`config.mk`:
```
export PLATFORM = asap7
export DESIGN_NAME = regfile_scoreboard_flat
export DESIGN_NICKNAME = d
export VERILOG_FILES = /design/src/rtl/regfile_scoreboard_if.sv /design/src/rtl/regfile_scoreboard.sv /design/src/flat_wrapper.sv
export SDC_FILE = /design/constraint.sdc
export NUM_CORES = 2
export LEC_CHECK = 0
export ABC_AREA = 1
export BUFFER_PORTS_ARGS = -buffer_cell BUFx2_ASAP7_75t_R
export CAP_MARGIN = 0
export CORE_UTILIZATION = 65
export CORNER = BC
export CTS_CLUSTER_DIAMETER = 10
export DETAILED_ROUTE_END_ITERATION = 12
export PLACE_DENSITY = 0.85
export SLEW_MARGIN = 25
export SYNTH_ARGS = -nofsm -noshare
export SYNTH_HDL_FRONTEND = slang
export SYNTH_SLANG_ARGS = --single-unit
```
`constraint.sdc`:
```
# times in ps, capacitances in fF
create_clock -name clk -period 510 [get_ports clk]
set_clock_uncertainty 20 [all_clocks]
set_input_delay 76.5 -clock clk [delete_from_list [all_inputs] [get_ports clk]]
set_output_delay 76.5 -clock clk [all_outputs]
set_load 1 [all_outputs]
```
`src/rtl/regfile_scoreboard_if.sv`:
```
// Register file port bundle: NREAD read ports with busy flags, one write port,
// one reservation port with acceptance, pipeline flush and the busy count.
interface regfile_scoreboard_if #(
  parameter int XLEN  = 32,
  parameter int NREGS = 32,
  parameter int NREAD = 2
);
  localparam int AW = $clog2(NREGS);

  logic [NREAD*AW-1:0]   rd_addr;
  logic [NREAD*XLEN-1:0] rd_data;
  logic [NREAD-1:0]      rd_busy;
  logic                  wr_en;
  logic [AW-1:0]         wr_addr;
  logic [XLEN-1:0]       wr_data;
  logic                  rsv_en;
  logic [AW-1:0]         rsv_addr;
  logic                  rsv_ok;
  logic                  flush;
  logic [AW:0]           busy_cnt;

  // master = decode/writeback side, slave = the register file
  modport master (
    output rd_addr, wr_en, wr_addr, wr_data, rsv_en, rsv_addr, flush,
    input  rd_data, rd_busy, rsv_ok, busy_cnt
  );

  modport slave (
    input  rd_addr, wr_en, wr_addr, wr_data, rsv_en, rsv_addr, flush,
    output rd_data, rd_busy, rsv_ok, busy_cnt
  );
endinterface

```
`src/rtl/regfile_scoreboard.sv`:
```
// Register file with per-register busy scoreboard, write-to-read bypass and async clear.
// Reads/rd_busy/rsv_ok are 0-cycle combinational; a busy register refuses new reservations.
module regfile_scoreboard #(
  parameter int XLEN   = 32,
  parameter int NREGS  = 32,
  parameter int NREAD  = 2,
  parameter int BYPASS = 1
) (
  input  logic                clk,
  input  logic                rst,
  regfile_scoreboard_if.slave bus
);
  localparam int AW = $clog2(NREGS);
  localparam int CW = AW + 1;

  logic [XLEN-1:0]       regs [NREGS];
  logic [NREGS-1:0]      busy;
  logic [NREGS-1:0]      busy_nxt;
  logic [CW-1:0]         cnt;
  logic                  wr_act;
  logic                  rsv_ok;
  logic                  rsv_set;
  logic                  cnt_inc;
  logic                  cnt_dec;
  logic [NREAD*XLEN-1:0] rd_data_c;
  logic [NREAD-1:0]      rd_busy_c;
  logic [AW-1:0]         port_addr;
  logic                  port_hit;

  // A busy register can only be re-reserved when this cycle's write retires it.
  always_comb begin
    wr_act  = bus.wr_en && (bus.wr_addr != '0);
    rsv_ok  = rst && bus.rsv_en && !bus.flush &&
              ((bus.rsv_addr == '0) || !busy[bus.rsv_addr] ||
               (bus.wr_en && (bus.wr_addr == bus.rsv_addr)));
    rsv_set = rsv_ok && (bus.rsv_addr != '0);
    cnt_inc = rsv_set && !busy[bus.rsv_addr];
    cnt_dec = wr_act && busy[bus.wr_addr] &&
              !(rsv_set && (bus.rsv_addr == bus.wr_addr));
  end

  always_comb begin
    busy_nxt = busy;
    if (wr_act) begin
      busy_nxt[bus.wr_addr] = 1'b0;
    end
    if (rsv_set) begin
      busy_nxt[bus.rsv_addr] = 1'b1;
    end
    if (bus.flush) begin
      busy_nxt = '0;
    end
  end

  always_ff @(posedge clk or negedge rst) begin
    if (!rst) begin
      busy <= '0;
      cnt  <= '0;
    end else begin
      busy <= busy_nxt;
      if (bus.flush) begin
        cnt <= '0;
      end else begin
        cnt <= cnt + CW'(cnt_inc) - CW'(cnt_dec);
      end
    end
  end

  // Register 0 is never written, so it stays at its reset value of zero.
  always_ff @(posedge clk or negedge rst) begin
    if (!rst) begin
      for (int i = 0; i < NREGS; i++) begin
        regs[i] <= '0;
      end
    end else if (wr_act) begin
      regs[bus.wr_addr] <= bus.wr_data;
    end
  end

  always_comb begin
    rd_data_c = '0;
    rd_busy_c = '0;
    port_addr = '0;
    port_hit  = 1'b0;
    for (int i = 0; i < NREAD; i++) begin
      port_addr = bus.rd_addr[i*AW +: AW];
      port_hit  = (BYPASS != 0) && bus.wr_en && (bus.wr_addr == port_addr) &&
                  (port_addr != '0);
      if (rst && (port_addr != '0)) begin
        rd_data_c[i*XLEN +: XLEN] = port_hit ? bus.wr_data : regs[port_addr];
        rd_busy_c[i]              = busy[port_addr] && !port_hit;
      end
    end
  end

  assign bus.rd_data  = rd_data_c;
  assign bus.rd_busy  = rd_busy_c;
  assign bus.rsv_ok   = rsv_ok;
  assign bus.busy_cnt = cnt;
endmodule

```
`src/flat_wrapper.sv`:
```
// flat-port wrapper written by rule: the top's interface ports become plain ports
module regfile_scoreboard_flat 
#(
  parameter int XLEN   = 32,
  parameter int NREGS  = 32,
  parameter int NREAD  = 2,
  parameter int BYPASS = 1
)
  (clk, rst, bus_rd_addr, bus_wr_en, bus_wr_addr, bus_wr_data, bus_rsv_en, bus_rsv_addr, bus_flush, bus_rd_data, bus_rd_busy, bus_rsv_ok, bus_busy_cnt);
  regfile_scoreboard_if #(.XLEN(XLEN), .NREGS(NREGS), .NREAD(NREAD)) bus_i ();
  input  logic clk;
  input  logic rst;
  input wire logic [$bits(bus_i.rd_addr)-1:0] bus_rd_addr;
  input wire logic [$bits(bus_i.wr_en)-1:0] bus_wr_en;
  input wire logic [$bits(bus_i.wr_addr)-1:0] bus_wr_addr;
  input wire logic [$bits(bus_i.wr_data)-1:0] bus_wr_data;
  input wire logic [$bits(bus_i.rsv_en)-1:0] bus_rsv_en;
  input wire logic [$bits(bus_i.rsv_addr)-1:0] bus_rsv_addr;
  input wire logic [$bits(bus_i.flush)-1:0] bus_flush;
  output wire logic [$bits(bus_i.rd_data)-1:0] bus_rd_data;
  output wire logic [$bits(bus_i.rd_busy)-1:0] bus_rd_busy;
  output wire logic [$bits(bus_i.rsv_ok)-1:0] bus_rsv_ok;
  output wire logic [$bits(bus_i.busy_cnt)-1:0] bus_busy_cnt;
  assign bus_i.rd_addr = bus_rd_addr;
  assign bus_i.wr_en = bus_wr_en;
  assign bus_i.wr_addr = bus_wr_addr;
  assign bus_i.wr_data = bus_wr_data;
  assign bus_i.rsv_en = bus_rsv_en;
  assign bus_i.rsv_addr = bus_rsv_addr;
  assign bus_i.flush = bus_flush;
  assign bus_rd_data = bus_i.rd_data;
  assign bus_rd_busy = bus_i.rd_busy;
  assign bus_rsv_ok = bus_i.rsv_ok;
  assign bus_busy_cnt = bus_i.busy_cnt;
  regfile_scoreboard #(.XLEN(XLEN), .NREGS(NREGS), .NREAD(NREAD), .BYPASS(BYPASS)) u_core (.clk(clk), .rst(rst), .bus(bus_i));
endmodule
```
Yosys cells after proc, flatten, opt, wreduce, memory -nomap -nowiden
Index checks and enable logic that the tools add are counted.

word-level totals
  register bits after elaboration = 1062
  memory bits (writable) = 0
  input bits = 57
  memories kept = 0
  latch bits = 0
  logic and storage cells = 120
  memory bits (read-only) = 0

cells by class
  bitwise logic cells = 6
  equality and inequality tests = 4
  shift operators = 0
  add/subtract/negate cells = 2
  $mul = 0
  reduce and logical (&&, ||, !) cells = 33
  $lt $le $gt $ge = 10
  muxes and demuxes = 31
  div/mod/pow operators = 0

operators by type and width
  cell                  count
  $bwmux W1024          1
  $mux W32              12
  $bmux W32 S5          2
  $demux W32 S5         1
  $and A32 B32 Y32      1
  $not A32 Y32          1
  $or A32 B32 Y32       1
  $lt A5 B6 Y1 const B  4
  $logic_and A1 B1 Y1   21
  $bmux W1 S5           4
  $eq A5 B5 Y1          4
  $reduce_bool A5 Y1    4
  $ge A6 B6 Y1 const B  3
  $not A5 Y6            3
  $demux W1 S5          2
  $ge A5 B1 Y1 const B  2
  $mux W1               8
  $add A6 B1 Y6         1
  $lt A6 B1 Y1 const B  1
  $mux W6               1
  $sub A6 B1 Y6         1
  $logic_not A1 Y1      5
  $logic_not A5 Y1      1
  $logic_or A1 B1 Y1    2

Longest topological paths before layout
  word-level depth = 12
  depth in mapped cells = 18
  mapped depth without buffers = 17

Least setup slack after synthesis
No wires, ideal clock.

  kind = input port to output port
  from = input port bus_rd_addr[1]
  to = output port bus_rd_data[12]
  path buffers = 3
  required time = 413.5 ps
  stages = 10
  data arrival time = 281.6 ps
  slack = 131.9 ps
  cells stage by stage = BUFx2 -> NOR2x1 -> AND4x1 -> OR5x1 -> BUFx2 -> INVx1 -> BUFx3 -> NOR2x1 -> OAI21x1 -> OA211x2

between the ends
  word-level cells in the longest chain between the ends = 6

RTL lines
  what                                         line                      source
  start: declaration                           flat_wrapper.sv:13        input wire logic [$bits(bus_i.rd_addr)-1:0] bus_rd_addr;
  $not A5 Y6 (implied by the code)             regfile_scoreboard.sv:90  rd_data_c[i*XLEN +: XLEN] = port_hit ? bus.wr_data : regs[port_addr];
  $bmux W32 S5                                 regfile_scoreboard.sv:90
  $mux W32 (implied by the code) (2 in a row)  regfile_scoreboard.sv:90
  $mux W32                                     regfile_scoreboard.sv:90
  $mux W32 (*)                                 regfile_scoreboard.sv:89  if (rst && (port_addr != '0)) begin
  end: declaration                             flat_wrapper.sv:20        output wire logic [$bits(bus_i.rd_data)-1:0] bus_rd_data;

Mark *: on every way between the ends. The rest lies on a longest branch, timed or not. The select of a mux whose other input is x is not followed.

Worst setup path in the final report
  from = input port bus_rd_addr[5]
  to = output port bus_rd_data[60]

The elaborated chain is that of the path after synthesis.

==> metrics.cfg <==
[clock_tree]
cts_num_sinks=1030
cts_tree=done
clk_latency_ps=90
h-tree-depth=2
clockBufferDepth=3
cts-root-buf=BUFx8
cts-buffers-inserted=54
path_clk_slew_ps=19
post_cts.repair.setup_buffers=0

[drt]
drt_iter0_drc=3052
vias=78620
drt_pass1_iterations=5
vias_per_cell=9.100
wire_per_inst_um=3.328
drt_wl_total_um=28750
ant_nets=0
drc=0

[critical_path]
worstSetupPathType=in -> out
worstPathMaxFanout=70
cp_slowest_cell=AO21x1
cp_top_family=compound AO/OA/AOI/OAI gates
worstPathCellList=BUFx6f -> INVx3 -> BUFx6f -> AO21x1 -> AO21x1 -> AO21x1 -> NAND2x1 -> AO221x1 -> AO32x1 -> BUFx2
r2r_end=u_core.bus.busy_cnt[4]
arrival_ps=403
max_stage_delay_ps=47
cpMostUsedCell=AO21x1
cp-start-kind=input pin
crit_required_ps=414
r2r_cells=16
r2r_start=u_core.busy[0]
cp_num_buf_inv=4
critPathCaptureType=output pin
r2r_setup_slack_ps=171

[floorplan]
start_util_pct=65.40
die_h_um=40.54
rows=142
die_w_um=40.54
ioPinCount=130
coreArea_mm2=0.001476
floorplan.die_area_mm2=0.001643

[timing]
report.final.slew_viol_count=0
rsz0062_at_grt=no
tns_ps=0
finalSetupViolCount=0
fmax_ghz=2.000
maxSlewHeadroom_pct=10.42
hold_viol=0
fin_crit_sh_pct=98.02
worstMarginPinSlew_ps=286.6
period_minus_slack_ps=499.9

[yosys]
synth_cells=7508
yosysSeqAreaShare_pct=40.44
synthDistinctLibCells=37
yosys_warnings=1
synth_comb_area_leader=compound AO/OA/AOI/OAI gates
avgSynthCellArea_um2=0.1286
synth_compound_area_share_pct=32.76
synth_xor_area_share_pct=0.2839
syn_area_um2=965.4
yosys.area_share.simple_pct=16.93
ys_ff_latch=1030
synth-adder-area-share_pct=0.02114

[layout]
layout.nets=8305
syn_to_final_growth_pct=6.715
layout_commonest_cell=AO21x1
drive_gt1_share_pct=14.26
fin_util_pct=69.79
final_cell_mix=1661 x AO21x1, 1030 x DFFASRHQNx1, 1030 x TIEHIx1, 1027 x NOR2x1, 863 x INVx1
antenna_cells=0

[pwr]
p_per_area_mw_per_mm2=8543
vdd_drop_max_mv=4.787
p_leak_nw=465.9

[placement]
port_buffers=129
gp_congestion=0.6250
hpwl_um=17900

[hold_path]
hold_depth=2
whs_endpoint=u_core.regs[898]
hp-class=in -> reg
min_from=bus_wr_data[2]

[grt]
grt_pass1_wl_um=41300
grt_pass1_vias=67660
grt_use_total_pct=20.26
grt-ovfl-total=0
grt_start_max_net_pins=118

[flow_run]
maxCapViolCount=0

[status]
outcome=finished clean

## how the worst max path moves through the flow
stage / to / slack [ps] / cells past startpoint / from
3_3_place_gp: bus_rd_data[17] / 53 / 11 / bus_rd_addr[0]
6_report: bus_rd_data[60] / 10 / 10 / bus_rd_addr[5]
4_1_cts: bus_rd_data[27] / 50 / 11 / bus_rd_addr[0]
5_1_grt: bus_rd_data[55] / 21 / 10 / bus_rd_addr[5]
3_5_place_dp: bus_rd_data[14] / 51 / 11 / bus_rd_addr[0]
2_1_floorplan: bus_rd_data[12] / 132 / 10 / bus_rd_addr[1]
## metal layers
metal / up-vias / global-route usage (%) / routed length (um)
M1: 25950 / - / -
M2: 41320 / 45.15 / 7010
M3: 10230 / 40.47 / 13510
M4: 1037 / 10.36 / 7140
M5: 76 / 3.986 / 997
M6: 4 / 0.1311 / 84
M7: - / 0.04024 / 7
## kinds of logic after synthesis
group,after synthesis
and+or+nand+nor,1843
buffers and inverters,1603
DFF,1030
adders and majority gates,1
other,1
AOI/OAI and AO/OA,3013
xor gates and xnor gates,17
## flip-flops by register name (all words and copies together), names as in the netlist
register and flops:
u_core.busy 32, u_core.bus.busy_cnt 6, u_core.regs 992
## power by group
part	switching [W]	leakage, nW	internal [W]
logic	0.00138	326	0.00126
registers	0.000503	118	0.00332
clock network	0.00112	22.4	0.00122
## stage by stage
step           std cells  worst slack [ps]  total power [W]  area [um^2]  hold WS (ps)
6_report            8640             10.09         0.008801         1030         6.266
5_1_grt             8640             20.69         0.008959         1030         3.432
4_1_cts             8637             50.33         0.008701         1029         1.063
3_5_place_dp        8512             51.22         0.006422         1004         21.45
3_3_place_gp        8512             53.37         0.006378         1004         20.63
2_1_floorplan       8537             131.9         0.006008         1010         19.17
## cell type report
cell class,instances,area [um^2]
Clock buffer,81,21.59
Sequential cell,1030,390.5
Tie cell,1030,45.05
Inverter,873,38.43
Tap cell,356,10.38
Clock inverter,12,1.866
Multi-Input combinational cell,4874,484.6
Timing Repair Buffer,384,37.92
Fill cell,7199,445.9
## synth_stat cells
master / n / area [um^2]
NAND2x1: 490 / 42.87
BUFx6f: 3 / 0.4374
BUFx3: 7 / 0.6124
OA211x2: 49 / 5.715
AOI211x1: 80 / 14.00
OR3x1: 2 / 0.1750
AOI221x1: 81 / 16.53
OA221x2: 1 / 0.2333
AOI21x1: 55 / 6.415
NOR2x1: 1038 / 90.80
AND3x1: 177 / 15.48
AND2x2: 66 / 5.774
OR4x1: 46 / 4.695
AO22x1: 79 / 10.37
AO221x1: 273 / 39.80
INVx4: 1 / 0.08748
INVx1: 871 / 38.10
XOR2x2: 9 / 1.443
OR5x1: 2 / 0.2333
BUFx2: 716 / 52.20
FAx1: 1 / 0.2041
AO32x1: 164 / 19.13
AND4x1: 1 / 0.1021
OA21x2: 525 / 53.58
OAI21x1: 45 / 5.249
XNOR2x2: 7 / 1.123
DFFASRHQNx1: 1030 / 390.5
AND2x4: 1 / 0.1458
NOR3x1: 2 / 0.3208
NAND3x1: 14 / 2.245
TIEHIx1: 1 / 0.04374
BUFx4f: 2 / 0.2333
AO21x1: 1661 / 145.3
INVx2: 1 / 0.05832
XNOR2x1: 1 / 0.1750
NOR2x2: 4 / 0.5832
BUFx12f: 2 / 0.5249
## timing repair
| action | 4_1_cts | 5_1_grt |
|---|---|---|
| endpoints found under the hold margin | 256 | 0 |
| endpoints found under the setup margin | 0 | 0 |
| hold buffers | 32 | 0 |
| gates resized for setup | 0 | 0 |
No activity file was read; power rests on OpenSTA's default activity.
